===== src/rtl/c_ext_defs.sv =====
// Shared definitions for the compressed-instruction align/expand slice:
// RVC quadrant and funct3 codes, base opcodes, FSM state and interface structs.
package c_ext_defs;

    localparam int          C_XLEN      = 32;
    localparam logic [31:0] C_INSTR_NOP = 32'h0000_0013;

    localparam logic [1:0] OPC_C0  = 2'b00;
    localparam logic [1:0] OPC_C1  = 2'b01;
    localparam logic [1:0] OPC_C2  = 2'b10;
    localparam logic [1:0] OPC_32B = 2'b11;

    localparam logic [2:0] F3_C0_ADDI4SPN = 3'b000;
    localparam logic [2:0] F3_C0_LW       = 3'b010;
    localparam logic [2:0] F3_C0_SW       = 3'b110;
    localparam logic [2:0] F3_C1_ADDI     = 3'b000;
    localparam logic [2:0] F3_C1_JAL      = 3'b001;
    localparam logic [2:0] F3_C1_LI       = 3'b010;
    localparam logic [2:0] F3_C1_LUI      = 3'b011;
    localparam logic [2:0] F3_C1_MISC     = 3'b100;
    localparam logic [2:0] F3_C1_J        = 3'b101;
    localparam logic [2:0] F3_C1_BEQZ     = 3'b110;
    localparam logic [2:0] F3_C1_BNEZ     = 3'b111;
    localparam logic [2:0] F3_C2_SLLI     = 3'b000;
    localparam logic [2:0] F3_C2_LWSP     = 3'b010;
    localparam logic [2:0] F3_C2_MISC     = 3'b100;
    localparam logic [2:0] F3_C2_SWSP     = 3'b110;

    localparam logic [6:0] OP_LOAD   = 7'h03;
    localparam logic [6:0] OP_IMM    = 7'h13;
    localparam logic [6:0] OP_STORE  = 7'h23;
    localparam logic [6:0] OP_REG    = 7'h33;
    localparam logic [6:0] OP_LUI    = 7'h37;
    localparam logic [6:0] OP_BRANCH = 7'h63;
    localparam logic [6:0] OP_JALR   = 7'h67;
    localparam logic [6:0] OP_JAL    = 7'h6f;

    typedef enum logic {ALIGNED, STRADDLE} type_calign_state_e;

    typedef struct packed {
        logic [31:0]       instr;
        logic              is_comp;
        logic [C_XLEN-1:0] pc_aligned;
        logic              stall;
        logic              icache_req;
        logic              icache_req_kill;
        logic              icache_flush;
    } type_cext2if_s;

    typedef struct packed {
        logic [31:0] instr_un;
    } type_if2cext_s;

endpackage


===== src/rtl/c_expander.sv =====
// Combinational RV32C expander: maps a 16-bit compressed encoding to its
// 32-bit equivalent and flags reserved or RV32-illegal encodings.
module c_expander
    import c_ext_defs::*;
(
    input  logic [15:0] instr_c,
    output logic [31:0] instr_exp,
    output logic        illegal
);

    logic [2:0] funct3;
    logic [4:0] rd_full;
    logic [4:0] rs2_full;
    logic [4:0] rd_p;
    logic [4:0] rs1_p;
    logic [6:0] alu_f7;
    logic [2:0] alu_f3;

    assign funct3   = instr_c[15:13];
    assign rd_full  = instr_c[11:7];
    assign rs2_full = instr_c[6:2];
    assign rd_p     = {2'b01, instr_c[4:2]};
    assign rs1_p    = {2'b01, instr_c[9:7]};

    always_comb begin
        instr_exp = {16'h0000, instr_c};
        illegal   = 1'b0;
        alu_f7    = (instr_c[6:5] == 2'b00) ? 7'b0100000 : 7'b0000000;
        case (instr_c[6:5])
            2'b00:   alu_f3 = 3'b000;
            2'b01:   alu_f3 = 3'b100;
            2'b10:   alu_f3 = 3'b110;
            default: alu_f3 = 3'b111;
        endcase
        case (instr_c[1:0])
            OPC_C0: begin
                case (funct3)
                    F3_C0_ADDI4SPN: begin
                        instr_exp = {2'b00, instr_c[10:7], instr_c[12:11], instr_c[5], instr_c[6], 2'b00,
                                     5'd2, 3'b000, rd_p, OP_IMM};
                        illegal   = (instr_c[12:5] == 8'h00);
                    end
                    F3_C0_LW: instr_exp = {5'b00000, instr_c[5], instr_c[12:10], instr_c[6], 2'b00,
                                           rs1_p, 3'b010, rd_p, OP_LOAD};
                    F3_C0_SW: instr_exp = {5'b00000, instr_c[5], instr_c[12], rd_p, rs1_p, 3'b010,
                                           instr_c[11:10], instr_c[6], 2'b00, OP_STORE};
                    default:  illegal = 1'b1;
                endcase
            end
            OPC_C1: begin
                case (funct3)
                    F3_C1_ADDI: instr_exp = {{6{instr_c[12]}}, instr_c[12], instr_c[6:2], rd_full, 3'b000, rd_full, OP_IMM};
                    F3_C1_JAL, F3_C1_J: instr_exp = {instr_c[12], instr_c[8], instr_c[10:9], instr_c[6], instr_c[7],
                                                     instr_c[2], instr_c[11], instr_c[5:3], instr_c[12], {8{instr_c[12]}},
                                                     (funct3 == F3_C1_JAL) ? 5'd1 : 5'd0, OP_JAL};
                    F3_C1_LI: instr_exp = {{6{instr_c[12]}}, instr_c[12], instr_c[6:2], 5'd0, 3'b000, rd_full, OP_IMM};
                    F3_C1_LUI: begin
                        // rd == x2 reuses this slot for ADDI16SP
                        if (rd_full == 5'd2)
                            instr_exp = {{3{instr_c[12]}}, instr_c[4:3], instr_c[5], instr_c[2], instr_c[6], 4'b0000,
                                         5'd2, 3'b000, 5'd2, OP_IMM};
                        else
                            instr_exp = {{15{instr_c[12]}}, instr_c[6:2], rd_full, OP_LUI};
                        illegal = ({instr_c[12], instr_c[6:2]} == 6'd0);
                    end
                    F3_C1_MISC: begin
                        case (instr_c[11:10])
                            2'b00: begin
                                instr_exp = {7'b0000000, instr_c[6:2], rs1_p, 3'b101, rs1_p, OP_IMM};
                                illegal   = instr_c[12];
                            end
                            2'b01: begin
                                instr_exp = {7'b0100000, instr_c[6:2], rs1_p, 3'b101, rs1_p, OP_IMM};
                                illegal   = instr_c[12];
                            end
                            2'b10: instr_exp = {{6{instr_c[12]}}, instr_c[12], instr_c[6:2], rs1_p, 3'b111, rs1_p, OP_IMM};
                            default: begin
                                instr_exp = {alu_f7, rd_p, rs1_p, alu_f3, rs1_p, OP_REG};
                                illegal   = instr_c[12];
                            end
                        endcase
                    end
                    F3_C1_BEQZ, F3_C1_BNEZ: instr_exp = {instr_c[12], {3{instr_c[12]}}, instr_c[6:5], instr_c[2], 5'd0,
                                                         rs1_p, {2'b00, funct3[0]}, instr_c[11:10], instr_c[4:3],
                                                         instr_c[12], OP_BRANCH};
                    default: illegal = 1'b1;
                endcase
            end
            OPC_C2: begin
                case (funct3)
                    F3_C2_SLLI: begin
                        instr_exp = {7'b0000000, instr_c[6:2], rd_full, 3'b001, rd_full, OP_IMM};
                        illegal   = instr_c[12];
                    end
                    F3_C2_LWSP: begin
                        instr_exp = {4'b0000, instr_c[3:2], instr_c[12], instr_c[6:4], 2'b00, 5'd2, 3'b010, rd_full, OP_LOAD};
                        illegal   = (rd_full == 5'd0);
                    end
                    F3_C2_MISC: begin
                        if (rs2_full != 5'd0)
                            instr_exp = {7'b0000000, rs2_full, instr_c[12] ? rd_full : 5'd0, 3'b000, rd_full, OP_REG};
                        else if (!instr_c[12]) begin
                            instr_exp = {12'h000, rd_full, 3'b000, 5'd0, OP_JALR};
                            illegal   = (rd_full == 5'd0);
                        end else if (rd_full == 5'd0)
                            instr_exp = 32'h0010_0073;
                        else
                            instr_exp = {12'h000, rd_full, 3'b000, 5'd1, OP_JALR};
                    end
                    F3_C2_SWSP: instr_exp = {4'b0000, instr_c[8:7], instr_c[12], rs2_full, 5'd2, 3'b010,
                                             instr_c[11:9], 2'b00, OP_STORE};
                    default: illegal = 1'b1;
                endcase
            end
            default: illegal = 1'b1;
        endcase
    end

endmodule


===== src/rtl/c_align_unit.sv =====
// Fetch-side aligner: picks the halfword at pc_i, expands RVC encodings and
// stitches 32-bit instructions that straddle two fetch words.
module c_align_unit
    import c_ext_defs::*;
#(
    parameter int          XLEN      = C_XLEN,
    parameter logic [31:0] INSTR_NOP = C_INSTR_NOP
) (
    input  logic            clk,
    input  logic            rst_n,
    input  logic [XLEN-1:0] pc_i,
    input  logic [31:0]     instr_un_i,
    input  logic            icache_ack_i,
    input  logic            stall_i,
    input  logic            redirect_i,
    input  logic            flush_i,
    output logic [31:0]     instr_o,
    output logic            instr_valid_o,
    output logic [XLEN-1:0] instr_pc_o,
    output logic [XLEN-1:0] pc_aligned_o,
    output logic            is_comp_o,
    output logic            illegal_o,
    output logic            stall_o,
    output logic            icache_req_o,
    output logic            icache_req_kill_o,
    output logic            icache_flush_o
);

    type_calign_state_e state;
    logic [15:0]        hbuf;
    logic [XLEN-1:0]    hbuf_pc;
    type_if2cext_s      if2cext;
    type_cext2if_s      cext2if;
    logic [15:0]        half;
    logic               half_comp;
    logic               kill;
    logic               straddle_start;
    logic [31:0]        exp_instr;
    logic               exp_illegal;
    logic               valid;
    logic               illegal;
    logic [XLEN-1:0]    instr_pc;

    assign if2cext.instr_un = instr_un_i;
    assign half             = pc_i[1] ? if2cext.instr_un[31:16] : if2cext.instr_un[15:0];
    assign half_comp        = (half[1:0] != OPC_32B);
    assign kill             = redirect_i | flush_i;
    assign straddle_start   = (state == ALIGNED) && icache_ack_i && pc_i[1] && !half_comp;

    c_expander u_expander (
        .instr_c   (half),
        .instr_exp (exp_instr),
        .illegal   (exp_illegal)
    );

    always_comb begin
        cext2if            = '0;
        cext2if.instr      = INSTR_NOP;
        cext2if.pc_aligned = pc_i;
        cext2if.icache_req = (state == STRADDLE);
        instr_pc           = pc_i;
        valid              = 1'b0;
        illegal            = 1'b0;
        if (kill) begin
            cext2if.icache_req_kill = redirect_i;
            cext2if.icache_flush    = flush_i;
        end else if (!icache_ack_i) begin
            // Hold the fetch PC while waiting for the word; stay quiet during reset
            cext2if.stall = rst_n;
            if (state == STRADDLE) begin
                cext2if.pc_aligned = hbuf_pc;
                instr_pc           = hbuf_pc;
            end
        end else if (state == STRADDLE) begin
            cext2if.instr      = {if2cext.instr_un[15:0], hbuf};
            cext2if.pc_aligned = hbuf_pc;
            instr_pc           = hbuf_pc;
            valid              = 1'b1;
        end else if (half_comp) begin
            cext2if.instr   = exp_illegal ? {16'h0000, half} : exp_instr;
            cext2if.is_comp = 1'b1;
            valid           = 1'b1;
            illegal         = exp_illegal;
        end else if (!pc_i[1]) begin
            cext2if.instr = if2cext.instr_un;
            valid         = 1'b1;
        end else begin
            // Upper half starts a 32-bit instruction: advance fetch by 2 to the next word
            cext2if.is_comp = 1'b1;
        end
    end

    always_ff @(posedge clk or negedge rst_n) begin
        if (!rst_n) begin
            state   <= ALIGNED;
            hbuf    <= '0;
            hbuf_pc <= '0;
        end else if (kill) begin
            state   <= ALIGNED;
            hbuf    <= '0;
            hbuf_pc <= '0;
        end else if (!stall_i && icache_ack_i) begin
            if (state == STRADDLE) begin
                state <= ALIGNED;
            end else if (straddle_start) begin
                state   <= STRADDLE;
                hbuf    <= half;
                hbuf_pc <= pc_i;
            end
        end
    end

    assign instr_o           = cext2if.instr;
    assign instr_valid_o     = valid;
    assign instr_pc_o        = instr_pc;
    assign pc_aligned_o      = cext2if.pc_aligned;
    assign is_comp_o         = cext2if.is_comp;
    assign illegal_o         = illegal;
    assign stall_o           = cext2if.stall;
    assign icache_req_o      = cext2if.icache_req;
    assign icache_req_kill_o = cext2if.icache_req_kill;
    assign icache_flush_o    = cext2if.icache_flush;

endmodule


===== config.mk =====
export PLATFORM = ihp-sg13g2
export DESIGN_NAME = c_align_unit
export DESIGN_NICKNAME = d
export VERILOG_FILES = /design/src/rtl/c_ext_defs.sv /design/src/rtl/c_expander.sv /design/src/rtl/c_align_unit.sv
export SDC_FILE = /design/constraint.sdc
export NUM_CORES = 1
export LEC_CHECK = 0
export ABC_AREA = 1
export BUFFER_PORTS_ARGS = -buffer_cell sg13g2_buf_4
export CAP_MARGIN = 10
export CORE_MARGIN = 20
export CORE_UTILIZATION = 30
export CTS_CLUSTER_DIAMETER = 100
export CTS_CLUSTER_SIZE = 5
export DETAILED_ROUTE_END_ITERATION = 7
export GPL_ROUTABILITY_DRIVEN = 1
export REMOVE_ABC_BUFFERS = 1
export SYNTH_ARGS = -nofsm -noshare
export SYNTH_HDL_FRONTEND = slang
export SYNTH_SLANG_ARGS = --single-unit

===== constraint.sdc =====
create_clock -name clk -period 1.3 [get_ports clk]
set_input_delay 0 -clock clk [delete_from_list [all_inputs] [get_ports clk]]
set_output_delay 0 -clock clk [all_outputs]
set_load 0.02 [all_outputs]

# Yosys cells after proc, flatten, opt, wreduce, memory -nomap -nowiden
# Index checks and enable logic that the tools add are counted.
classes:
  n_eq_ne: 16
  bitwise: 2
  reduce_logical: 20
  n_mux: 54
ops:
  columns: ["op", "n"]
  rows:
  - ["32-bit 2-to-1 mux", 10]
  - ["32-bit case mux with 3 select lines", 2]
  - ["32-bit case mux with 6 select lines", 1]
  - ["32-bit case mux with 4 select lines", 1]
  - ["30-bit case mux with 3 select lines", 1]
  - ["16-bit 2-to-1 mux", 5]
  - ["33-bit 2-to-1 mux", 2]
  - ["66-bit 2-to-1 mux", 1]
  - ["21-bit 2-to-1 mux", 2]
  - ["29-bit 2-to-1 mux", 1]
  - ["1-bit 2-to-1 mux", 20]
  - ["3-bit == test, second input constant", 4]
  - ["3-bit case mux with 3 select lines", 1]
  - ["8-bit zero test", 1]
  - ["2-bit by 1-bit == test with 1-bit output, second input constant", 3]
  - ["2-bit == test, second input constant", 3]
  - ["3-bit by 2-bit == test with 1-bit output, second input constant", 2]
  - ["2-bit zero test", 3]
  - ["6-bit zero test", 1]
  - ["6-bit 2-to-1 mux", 1]
  - ["2-bit OR reduction", 3]
  - ["5-bit by 2-bit == test with 1-bit output, second input constant", 1]
  - ["5-bit zero test", 1]
  - ["5-bit 2-to-1 mux", 1]
  - ["15 further kinds", 21]
word_totals:
  inputBits: 70
  out_inout_bits: 103
  reg_bits: 49
  wordCells: 95

# Longest topological paths before layout
# Gate-level depths: netlist (run 1).
logic_depth:
  ltp_word: 12
  mapped_depth: 18
  depth_no_buf: 16

# Cells and area by module
# Synthesis (run 1) repeated with hierarchy kept, for this count alone.
hier_totals:
  cells_unflattened: 861
  area_unflattened_um2: 9184.3
modules_own_cells:
  columns: ["mod", "instances", "area_each_um2", "cells_per_inst", "seq_area_each_um2"]
  rows:
  - ["c_align_unit", 1, 6963.7, 595, 2400.5]
  - ["c_expander", 1, 2220.6, 266, 0.0]

# Least setup slack after synthesis (run 1)
# Ideal clock, no wire load.
synth_timing:
  kind: "input to register"
  startpoint: "input port pc_i[1]"
  endpoint: "register hbuf[15]"
  n_path_buf: 4
  arrival_ns: 1.245
  cell_stages: 13
  setup_ns: 0.127
  slack_ns: -0.072
  required_time_ns: 1.173
  path_cell_list: "buf_8 buf_8 o21ai_1 inv_2 nor2_2 inv_4 nor2_2 inv_2 nor4_2 nand2_2 buf_4 buf_8 o21ai_1"
synth_via:
  elab_chain_len: 6
  elab_cells_between_ends: 11
  classes_between: "1 x eq/ne; 5 x mux; 5 x reduce/logical"
synth_rtl:
  columns: ["item", "line", "text"]
  rows:
  - ["start, declared", "c_align_unit.sv:11", "input logic [XLEN-1:0] pc_i,"]
  - ["16-bit 2-to-1 mux", "c_align_unit.sv:45", "assign half = pc_i[1] ? if2cext.instr_un[31:16] : if2cext.instr_un[15:0];"]
  - ["2-bit inequality test", "c_align_unit.sv:46", "assign half_comp = (half[1:0] != OPC_32B);"]
  - ["1-bit zero test", "c_align_unit.sv:48", "assign straddle_start = (state == ALIGNED) && icache_ack_i && pc_i[1] && !half_comp;"]
  - ["1-bit logical AND", "c_align_unit.sv:48", null]
  - ["2-bit nonzero test (no source line)", null, null]
  - ["3-bit AND reduction (no source line)", null, null]
  - ["end signal, assigned", "c_align_unit.sv:107", "hbuf <= half;"]
  - ["end, declared", "c_align_unit.sv:30", "logic [15:0] hbuf;"]
# Parallel ways exist; a longest one is shown, timed or not. The select of a mux whose other input is x is not followed.
# A chain may end at the register's enable or synchronous reset.

# Final worst setup path (run 1)
layout_timing:
  startpoint: "input port pc_i[1]"
  endpoint: "output port instr_o[10]"
layout_via:
  elab_chain_len: 11
  elab_cells_between_ends: 42
  classes_between: "12 x eq/ne; 21 x mux; 9 x reduce/logical"
layout_rtl:
  columns: ["item", "line", "text"]
  rows:
  - ["16-bit 2-to-1 mux", "c_align_unit.sv:45", null]
  - ["5-bit zero test", "c_expander.sv:97, c_expander.sv:104", null]
  - ["1-bit 2-to-1 mux", "c_expander.sv:102", "else if (!instr_c[12]) begin"]
  - ["1-bit 2-to-1 mux", "c_expander.sv:100", "if (rs2_full != 5'd0)"]
  - ["1-bit case mux with 4 select lines", "c_expander.sv:90", "case (funct3)"]
  - ["1-bit case mux with 3 select lines", "c_expander.sv:35", "case (instr_c[1:0])"]
  - ["32-bit 2-to-1 mux", "c_align_unit.sv:80", "cext2if.instr = exp_illegal ? {16'h0000, half} : exp_instr;"]
  - ["33-bit 2-to-1 mux *", "c_align_unit.sv:79", "end else if (half_comp) begin"]
  - ["32-bit 2-to-1 mux *", "c_align_unit.sv:74", "end else if (state == STRADDLE) begin"]
  - ["33-bit 2-to-1 mux *", "c_align_unit.sv:67", "end else if (!icache_ack_i) begin"]
  - ["66-bit 2-to-1 mux *", "c_align_unit.sv:64", "if (kill) begin"]
  - ["end, declared", "c_align_unit.sv:17", "output logic [31:0] instr_o,"]
# Mark *: on every way between the ends. The rest lies on a longest branch, timed or not.

==> results.py, run 1 <==
metrics = {
    "global_routing": {
        "grt_pass1_wl_mm": 46.7,
        "grt_pass1_vias": 6775,
        "grt_overflow": 0,
        "antenna_found_initial": 0,
        "grt_max_degree": 9,
        "grt.total_usage": 0.0954,
    },
    "place": {
        "routabilityCongestion": 0.606,
        "dpl_cell_area_um2": 12500,
        "portBuffers": 172,
        "hpwl_mm": 26.2,
    },
    "clocking": {
        "insertion_delay_ns": 0.18,
        "path_clk_slew_ns": 0.03,
        "cts.path.max_buffers": 2,
        "cts_root_buf": "buf_8",
        "clkSinkCount": 49,
        "tritoncts": "done",
        "htreeDepth": 3,
        "numCtsBuffers": 9,
    },
    "routing": {
        "first_pass_iters": 5,
        "metal4WireLength_mm": 3.20,
        "drtIter0Drc": 448,
        "drc": 0,
        "top_layer_used": "Metal5",
        "avgViaCountPerCell": 5.68,
        "drt-total-wl_mm": 32.3,
        "wl_metal2_mm": 15.3,
        "ant_nets": 0,
        "wl_per_cell_um": 26.5,
        "metal3_length_mm": 13.7,
        "routed-via-count": 6909,
    },
    "synth": {
        "syn_area_um2": 8530,
        "syn_avg_cell_area_um2": 10.8,
        "synth_flop_cell": "dfrbpq_1",
        "ys_seq_area_frac": 0.281,
        "synth-seq-cells": 49,
        "synth_cell_types": 25,
        "syn_inst": 793,
        "synthTopCellsByArea": "dfrbpq_1, nand2_1, o21ai_1, a21oi_1, nor2_1",
        "yosysWarnings": 1,
        "synth_top_area_cell": "dfrbpq_1",
        "synth_top_area_frac": 0.281,
    },
    "floorplan": {
        "rows": 43,
        "fp.dieW_um": 209,
        "tap_cells": 0,
        "io_pins": 173,
        "core-area_um2": 27400,
        "start_util": 0.312,
        "die_h_um": 209,
        "fp.dieArea_um2": 43500,
    },
    "flow_run": {
        "drv_cap": 0,
    },
    "power_and_ir_drop": {
        "p_leak_nw": 920,
        "p_int_mw": 3.29,
        "power_frac_seq": 0.454,
        "p_switching_mw": 1.22,
        "irDropWorstVdd_uv": 7630,
        "power_density_nw_per_um2": 315,
        "pwr-share-clk": 0.202,
        "combPwrFrac": 0.344,
        "swShare": 0.269,
    },
    "sta": {
        "drv_fanout": 0,
        "slew_violations": 0,
        "slew_headroom": 0.875,
        "setup_slack_ns": -0.380,
        "skew_ns": 0.00305,
        "tns_ns": -17.74,
        "rsz0062_at_grt": "true",
        "tightest_slew_ns": 0.313,
        "setup-violations-final": 82,
        "finalHoldViolations": 0,
        "timing.final.crit_share": 1.29,
        "period_needed_ns": 1.68,
        "max_freq_ghz": 0.595,
        "hold_slack_ns": 0.00941,
    },
    "setup_path": {
        "cp_max_fo": 7,
        "crit_type": "input port to output port",
        "critical_path_required_ns": 1.30,
        "critical_path_arrival_ns": 1.68,
        "crit_path_start_kind": "input port",
        "worstSetupEndpointType": "output port",
    },
    "outcome": {
        "outcome": "finished with violations",
        "violations": "setup timing",
    },
    "finish": {
        "areaGrowthSynthToFinish_pct": 67.9,
        "antenna_cells": 0,
        "layout_common_cells": "buf_1, buf_4, nand2_1, o21ai_1, inv_1",
        "design_area_um2": 14300,
        "drive_above_1_share": 0.320,
        "mostFrequentLayoutCell": "buf_1",
        "nNetsFinal": 1282,
    },
    "hold_path": {
        "hold_class": "input port to flip-flop",
    },
}
cells by family after synthesis:
group / share of synthesized area
buffers and inverters: 0.148
AOI/OAI and AO/OA: 0.272
and+or+nand+nor: 0.300
DFF: 0.281
layer usage:
layer / up-vias / global-route usage
Metal2: 3068 / 0.228
Metal3: 386 / 0.152
Metal1: 3439 / -
Metal5: - / 0
Metal4: 16 / 0.00967
critical path, cell delays in order:
cell      delay, ns
buf_16         0.06
buf_16         0.07
buf_16         0.07
o21ai_1        0.20
nor2_2         0.11
o21ai_1        0.15
nor2_1         0.11
nand2b_1       0.11
nor2_2         0.10
nand2_2        0.14
buf_8          0.13
buf_8          0.08
o21ai_1        0.15
a21oi_2        0.10
buf_4          0.10
cells in the mapped netlist (6+ instances only):
master and n:
nand2b_1 8, nand3_1 28, a22oi_1 16, buf_1 57
nor2_2 6, buf_4 7, buf_2 11, a221oi_1 6
inv_1 86, nor3_1 6, nor2_1 68, nand2_2 7
a21o_1 12, dfrbpq_1 49, a21oi_1 68, nand2_1 183
nor2b_1 15, o21ai_1 142
state kept, by name (all words and copies together), names as in the netlist:
register / cells
hbuf: 16
hbuf_pc: 32
icache_req_o: 1
power by group through the flow:
stage | clock network [mW] | registers (mW) | logic, mW
floorplan | 0 | 2.07 | 0.509
global placement | 0 | 2.07 | 1.25
detailed placement | 0 | 2.07 | 1.25
CTS | 0.926 | 2.05 | 1.43
global route | 0.982 | 2.05 | 1.65
finish | 0.912 | 2.05 | 1.55
final cells by class:
cell class / count / area [um2]
Fill cell: 1673 / 13100
Timing Repair Buffer: 488 / 5860
Multi-Input combinational cell: 571 / 5260
Sequential cell: 49 / 2400
Inverter: 93 / 561
Clock buffer: 9 / 212
Clock inverter: 7 / 38.1
worst paths after layout:
| check | cells after the start | end | from | slack, ns |
|---|---|---|---|---|
| max | 15 | instr_o[10] | pc_i[1] | -0.38 |
| min | 3 | hbuf_pc[13]$_DFFE_PN0P_ | pc_i[13] | 0.009 |
| max reg2reg | 7 | hbuf_pc[0]$_DFFE_PN0P_ | icache_req_o$_DFFE_PN0P_ | 0.17 |
| min reg2reg | 2 | hbuf_pc[18]$_DFFE_PN0P_ | hbuf_pc[18]$_DFFE_PN0P_ | 0.29 |
| max in group asynchronous | 3 | hbuf_pc[11]$_DFFE_PN0P_ | rst_n | 0.84 |
| min in group asynchronous | 1 | hbuf_pc[0]$_DFFE_PN0P_ | rst_n | 0.03 |
per-stage QoR:
| stage | utilization | instances | power (mW) | worst slack (ns) |
|---|---|---|---|---|
| global placement | 0.456 | 1140 | 3.32 | -0.544 |
| detailed placement | 0.456 | 1140 | 3.32 | -0.525 |
| CTS | 0.498 | 1192 | 4.41 | -0.196 |
| finish | 0.523 | 1217 | 4.51 | -0.380 |
| floorplan | - | 713 | 2.58 | -1.52 |
| global route | 0.523 | 1217 | 4.68 | -0.461 |
repair_timing:
action,in CTS,in global routing
setup buffers,38,30
setup endpoints to repair,83,125
resized for setup,106,77
hold endpoints to repair,3,1
pin swaps,35,43
hold buffers,3,1
Power figures use the tool's default switching activity.
==> run 2, diff against run 1 <==
- CORE_MARGIN: 20 -> unset
- PLACE_DENSITY: unset -> 0.59
==> run 2 against run 1 <==
Against the previous run: the run still ends with setup timing unresolved; clock skew increased by 0.0013 ns; critical path type unchanged; sequential power hardly changed; largest power group unchanged; non-clock buffer count rose by 17.
==> results.py, run 2 (synthesis gave the netlist of run 1 again) <==
metrics = {
    "place": {
        "dpl_cell_area_um2": 12500,
        "portBuffers": 172,
        "placed_cells": 1145,
        "hpwl_mm": 25.9,
        "routabilityCongestion": 0.588,
        "pre_cts_slack_ns": -0.321,
    },
    "setup_path": {
        "rr_worst_depth": 7,
        "r2r-end": "hbuf[3]$_DFFE_PN0P_",
        "cp_max_fo": 8,
        "crit_path_start_kind": "input port",
        "worstReg2RegStart": "icache_req_o$_DFFE_PN0P_",
        "critical_path_arrival_ns": 1.56,
        "crit_type": "input port to output port",
        "critical_path_required_ns": 1.30,
        "worstSetupEndpointType": "output port",
        "r2r_slack_ns": 0.24,
    },
    "power_and_ir_drop": {
        "p_leak_nw": 955,
        "power_mw": 4.56,
        "power_density_nw_per_um2": 315,
        "irDropWorstVdd_uv": 14000,
    },
    "global_routing": {
        "grtUsagemetal4": 0.0120,
        "grt_use_metal3": 0.155,
        "grt.total_usage": 0.0989,
        "grt_use_metal2": 0.240,
        "busiest_layer": "Metal2",
        "grt_overflow": 0,
        "grt_pass1_wl_mm": 46.7,
        "antenna_found_initial": 0,
        "grt_max_degree": 9,
        "grt_pass1_vias": 6862,
    },
    "sta": {
        "rsz0062_at_grt": "true",
        "setup_slack_ns": -0.257,
        "finalHoldViolations": 0,
        "skew_ns": 0.00431,
        "slew_violations": 0,
        "timing.final.crit_share": 1.20,
        "tightest_slew_ns": 0.268,
        "setup-violations-final": 40,
        "tns_ns": -6.45,
        "drv_fanout": 0,
        "slew_headroom": 0.893,
        "max_freq_ghz": 0.642,
        "period_needed_ns": 1.56,
        "hold_slack_ns": 0.0116,
    },
    "floorplan": {
        "io_pins": 173,
        "start_util": 0.305,
        "fp.dieW_um": 204,
        "core-area_um2": 27900,
        "rows": 44,
        "die_h_um": 204,
        "fp.dieArea_um2": 41500,
        "tap_cells": 0,
    },
    "hold_path": {
        "hold_start": "pc_i[6]",
        "hold_class": "input port to flip-flop",
        "min_path_cells": 3,
        "holdPathEnd": "hbuf_pc[6]$_DFFE_PN0P_",
    },
    "finish": {
        "final_util": 0.519,
        "areaGrowthSynthToFinish_pct": 69.8,
        "mostFrequentLayoutCell": "buf_1",
        "drive_above_1_share": 0.327,
        "nNetsFinal": 1299,
        "design_area_um2": 14500,
        "regMostFlops": "hbuf_pc",
        "instances_no_fill": 1234,
        "fillers": 1673,
        "largest_register_ffs": 32,
        "layout_common_cells": "buf_1, buf_4, nand2_1, o21ai_1, inv_1",
        "antenna_cells": 0,
    },
    "clocking": {
        "clkSinkCount": 49,
        "cts.path.max_buffers": 2,
        "htreeDepth": 3,
        "path_clk_slew_ns": 0.03,
        "cts_root_buf": "buf_8",
        "tritoncts": "done",
        "numCtsBuffers": 9,
        "insertion_delay_ns": 0.18,
    },
    "routing": {
        "first_pass_iters": 5,
        "wl_per_cell_um": 25.9,
        "drt-total-wl_mm": 32.0,
        "drc": 0,
        "avgViaCountPerCell": 5.64,
        "ant_nets": 0,
        "drtIter0Drc": 537,
        "routed-via-count": 6963,
    },
    "outcome": {
        "outcome": "finished with violations",
        "violations": "setup timing",
    },
    "flow_run": {
        "drv_cap": 0,
    },
}
## run 2: timing repair
item,4_1_cts,5_1_grt
setup endpoints to repair,34,118
pin swaps,48,50
endpoints found under the hold margin,5,5
hold buffers,5,3
resized for setup,105,98
setup buffers,46,26
## run 2: area by class of cell
| type | instances | area [um2] | share of cell area |
|---|---|---|---|
| clock buffer | 9 | 212 | 0.0146 |
| clock inverter | 7 | 38.1 | 0.00263 |
| inverter | 93 | 606 | 0.0418 |
| multi-input combinational | 571 | 5300 | 0.365 |
| sequential | 49 | 2400 | 0.166 |
| timing repair buffer | 505 | 5940 | 0.410 |
## run 2: per-layer routing
layer | wire, um | vias to the layer above
Metal3 | 13600 | 383
Metal4 | 3070 | 10
Metal5 | 67 | -
Metal2 | 15200 | 3102
Metal1 | - | 3468
## run 2: power by group
part | total, mW | switching, mW | internal, mW
clock network | 0.912 | 0.386 | 0.525
registers | 2.05 | 0.00210 | 2.05
logic | 1.60 | 0.846 | 0.755
total | 4.56 | 1.23 | 3.33
## run 2: critical path: stages
cell	delay (ns)
buf_16	0.07
buf_16	0.08
o21ai_1	0.15
buf_8	0.14
buf_8	0.08
nor2_2	0.04
nand2_2	0.04
nor2_2	0.03
nand3_1	0.05
nand2b_1	0.07
nor2_2	0.10
nand2_2	0.14
buf_2	0.12
buf_8	0.08
inv_16	0.04
buf_8	0.06
nor2_2	0.03
a22oi_1	0.09
buf_4	0.13
## run 2: worst max path at each step
| stage | cells past startpoint | endpoint | startpoint | slack (ns) |
|---|---|---|---|---|
| finish | 19 | instr_o[1] | pc_i[1] | -0.26 |
| global route | 18 | instr_o[1] | pc_i[1] | -0.35 |
| CTS | 17 | instr_o[22] | pc_i[1] | -0.19 |
| detailed placement | 14 | instr_o[12] | pc_i[1] | -0.32 |
| global placement | 13 | instr_o[20] | pc_i[1] | -0.37 |
| floorplan | 3 | instr_pc_o[0] | icache_req_o$_DFFE_PN0P_ | -1.52 |
==> run 3, diff against run 2 <==
--- a/config.mk
+++ b/config.mk
@@ -15,2 +15,3 @@
 export GPL_ROUTABILITY_DRIVEN = 1
+export GPL_TIMING_DRIVEN = 0
 export PLACE_DENSITY = 0.59
--- a/constraint.sdc
+++ b/constraint.sdc
@@ -3,2 +3,2 @@
 set_output_delay 0 -clock clk [all_outputs]
-set_load 0.02 [all_outputs]
+set_load 0.005 [all_outputs]
==> run 3 against run 2 <==
Against the previous run: the run still ends with setup timing unresolved; fmax fell by 3.4%; clock power rose by 2%; final cell count fell by 9.9%; first-iteration DRC count fell by 6.7%; sequential power barely moved; die area did not move; worst setup slack got worse by 0.055 ns; register-to-register slack got worse by 0.26 ns.
==> results.py, run 3 (synthesis gave the netlist of run 1 again) <==
metrics = {
    "setup_path": {
        "worstSetupEndpointType": "output port",
        "crit_type": "input port to output port",
        "crit_chain": "buf_16, buf_16, inv_16, buf_16, nand2_2, nand2_2, buf_8, nor2_2, buf_2, nor2_2, nand2b_1, nor2_2, nand2_2, buf_8, nor2_2, buf_8, o21ai_1, a21oi_1, buf_4",
        "r2r_slack_ns": -0.02,
        "crit_slowest_cell": "buf_8",
        "crit_path_start_kind": "input port",
        "critical_path_arrival_ns": 1.61,
        "crit_path_frequent_cell": "nor2_2",
        "critical_path.top_delay_family": "buffers and inverters",
        "rr_worst_depth": 12,
        "r2r-end": "hbuf_pc[15]$_DFFE_PN0P_",
        "critical_path_required_ns": 1.30,
        "slowest_delay_ns": 0.13,
        "critPathBufInv": 9,
        "worstReg2RegStart": "icache_req_o$_DFFE_PN0P_",
        "cp_max_fo": 8,
    },
    "floorplan": {
        "fp.dieW_um": 204,
        "tap_cells": 0,
        "rows": 44,
        "io_pins": 173,
        "start_util": 0.305,
        "die_h_um": 204,
        "fp.dieArea_um2": 41500,
        "core-area_um2": 27900,
    },
    "sta": {
        "hold_slack_ns": 0.0101,
        "setup_slack_ns": -0.312,
        "drv_fanout": 0,
        "slew_violations": 0,
        "slew_headroom": 0.898,
        "skew_ns": 0.00435,
        "finalHoldViolations": 0,
        "rsz0062_at_grt": "true",
        "period_needed_ns": 1.61,
        "max_freq_ghz": 0.620,
        "setup-violations-final": 45,
        "timing.final.crit_share": 1.24,
        "tightest_slew_ns": 0.256,
    },
    "finish": {
        "largest_register_ffs": 32,
        "design_area_um2": 13700,
        "mostFrequentLayoutCell": "buf_4",
        "drive_above_1_share": 0.354,
        "nNetsFinal": 1177,
        "areaGrowthSynthToFinish_pct": 61.0,
        "layout_common_cells": "buf_4, nand2_1, o21ai_1, buf_1, inv_1",
        "antenna_cells": 0,
        "regMostFlops": "hbuf_pc",
    },
    "routing": {
        "routed-via-count": 6735,
        "drtIter0Drc": 501,
        "metal4WireLength_mm": 3.89,
        "wl_metal2_mm": 14.6,
        "drt-total-wl_mm": 32.3,
        "metal3_length_mm": 13.7,
        "first_pass_iters": 5,
        "avgViaCountPerCell": 6.06,
        "wl_per_cell_um": 29.1,
        "ant_nets": 0,
        "drc": 0,
    },
    "place": {
        "hpwl_mm": 24.1,
        "dpl_cell_area_um2": 10800,
        "routabilityCongestion": 0.597,
        "portBuffers": 172,
    },
    "clocking": {
        "tritoncts": "done",
        "numCtsBuffers": 9,
        "htreeDepth": 3,
        "path_clk_slew_ns": 0.03,
        "insertion_delay_ns": 0.18,
        "cts.path.max_buffers": 2,
        "cts_root_buf": "buf_8",
        "clkSinkCount": 49,
    },
    "hold_path": {
        "hold_start": "pc_i[14]",
        "holdPathEnd": "hbuf_pc[14]$_DFFE_PN0P_",
        "min_path_cells": 3,
        "hold_class": "input port to flip-flop",
    },
    "power_and_ir_drop": {
        "p_switching_mw": 1.12,
        "power_density_nw_per_um2": 314,
        "combPwrFrac": 0.310,
        "irDropWorstVdd_uv": 7980,
        "pwr-share-clk": 0.215,
        "power_frac_seq": 0.475,
        "p_int_mw": 3.19,
        "p_leak_nw": 1010,
        "power_mw": 4.31,
        "swShare": 0.259,
    },
    "outcome": {
        "violations": "setup timing",
        "outcome": "finished with violations",
    },
    "global_routing": {
        "antenna_found_initial": 0,
        "grt.total_usage": 0.102,
        "grt_pass1_wl_mm": 47.6,
        "grt_overflow": 0,
        "grt_max_degree": 9,
        "grt_pass1_vias": 6655,
    },
    "flow_run": {
        "drv_cap": 0,
    },
}
-- run 3: cell types whose count changed in the layout (fill, tap and decap cells not counted), moves of 4 or more --
cell	change
buf_1	-118
buf_2	-14
buf_4	+13
buf_8	-13
nand2_1	-11
nand2_2	+11
buf_16	+7
nor2b_1	+5
nor2b_2	-5
nor2_1	+4
nor2_2	-4
-- run 3: what timing repair did --
action                     4_1_cts  5_1_grt
hold buffers                    10        1
hold endpoints to repair        10        1
setup buffers                  129       25
setup endpoints to repair      148      137
pin swaps                       57       38
resized for setup              235       50
-- run 3: power by group through the flow --
stage	Combinational [mW]	Clock, mW	Sequential, mW
2_1_floorplan	0.437	0	2.07
3_3_place_gp	0.943	0	2.07
3_5_place_dp	0.975	0	2.07
4_1_cts	1.26	0.936	2.05
5_1_grt	1.43	0.999	2.05
6_report	1.34	0.927	2.05
-- run 3: worst max-delay path by stage --
stage,start,end,cells after the start
floorplan,icache_req_o$_DFFE_PN0P_,icache_req_o$_DFFE_PN0P_,4
global placement,icache_req_o$_DFFE_PN0P_,instr_pc_o[10],5
detailed placement,pc_i[1],instr_o[22],24
CTS,pc_i[1],instr_o[16],18
global route,pc_i[1],instr_o[22],19
finish,pc_i[1],instr_o[22],19
-- run 3: layer usage --
layer,up-vias,global-route usage,part of all wire
Metal1,3226,-,-
Metal2,3022,0.242,0.45
Metal3,461,0.156,0.42
Metal4,26,0.0218,0.12
Metal5,-,0,0.0044
-- run 3: worst reg2reg max path: cells and delay by family, from the launching register on --
family	cells	stage delay, ns
flops	1	0.19
simple gates	3	0.26
buf+inv	8	0.65
compound gates	1	0.08
-- run 3: final cells by class --
type	instances	area, um2
inverter	93	619
timing repair buffer	383	5210
multi-input combinational	571	5270
clock buffer	9	212
sequential	49	2400
clock inverter	7	38.1
fill	1672	14200
-- run 3: stage by stage --
step	utilization	setup slack [ns]	TNS (ns)	instances
CTS	0.480	-0.248	-7.00	1099
floorplan	-	-1.20	-107.11	713
finish	0.492	-0.312	-8.53	1112
detailed placement	0.387	-1.80	-167.57	957
global route	0.492	-0.423	-13.91	1112
global placement	0.369	-2.57	-289.57	885
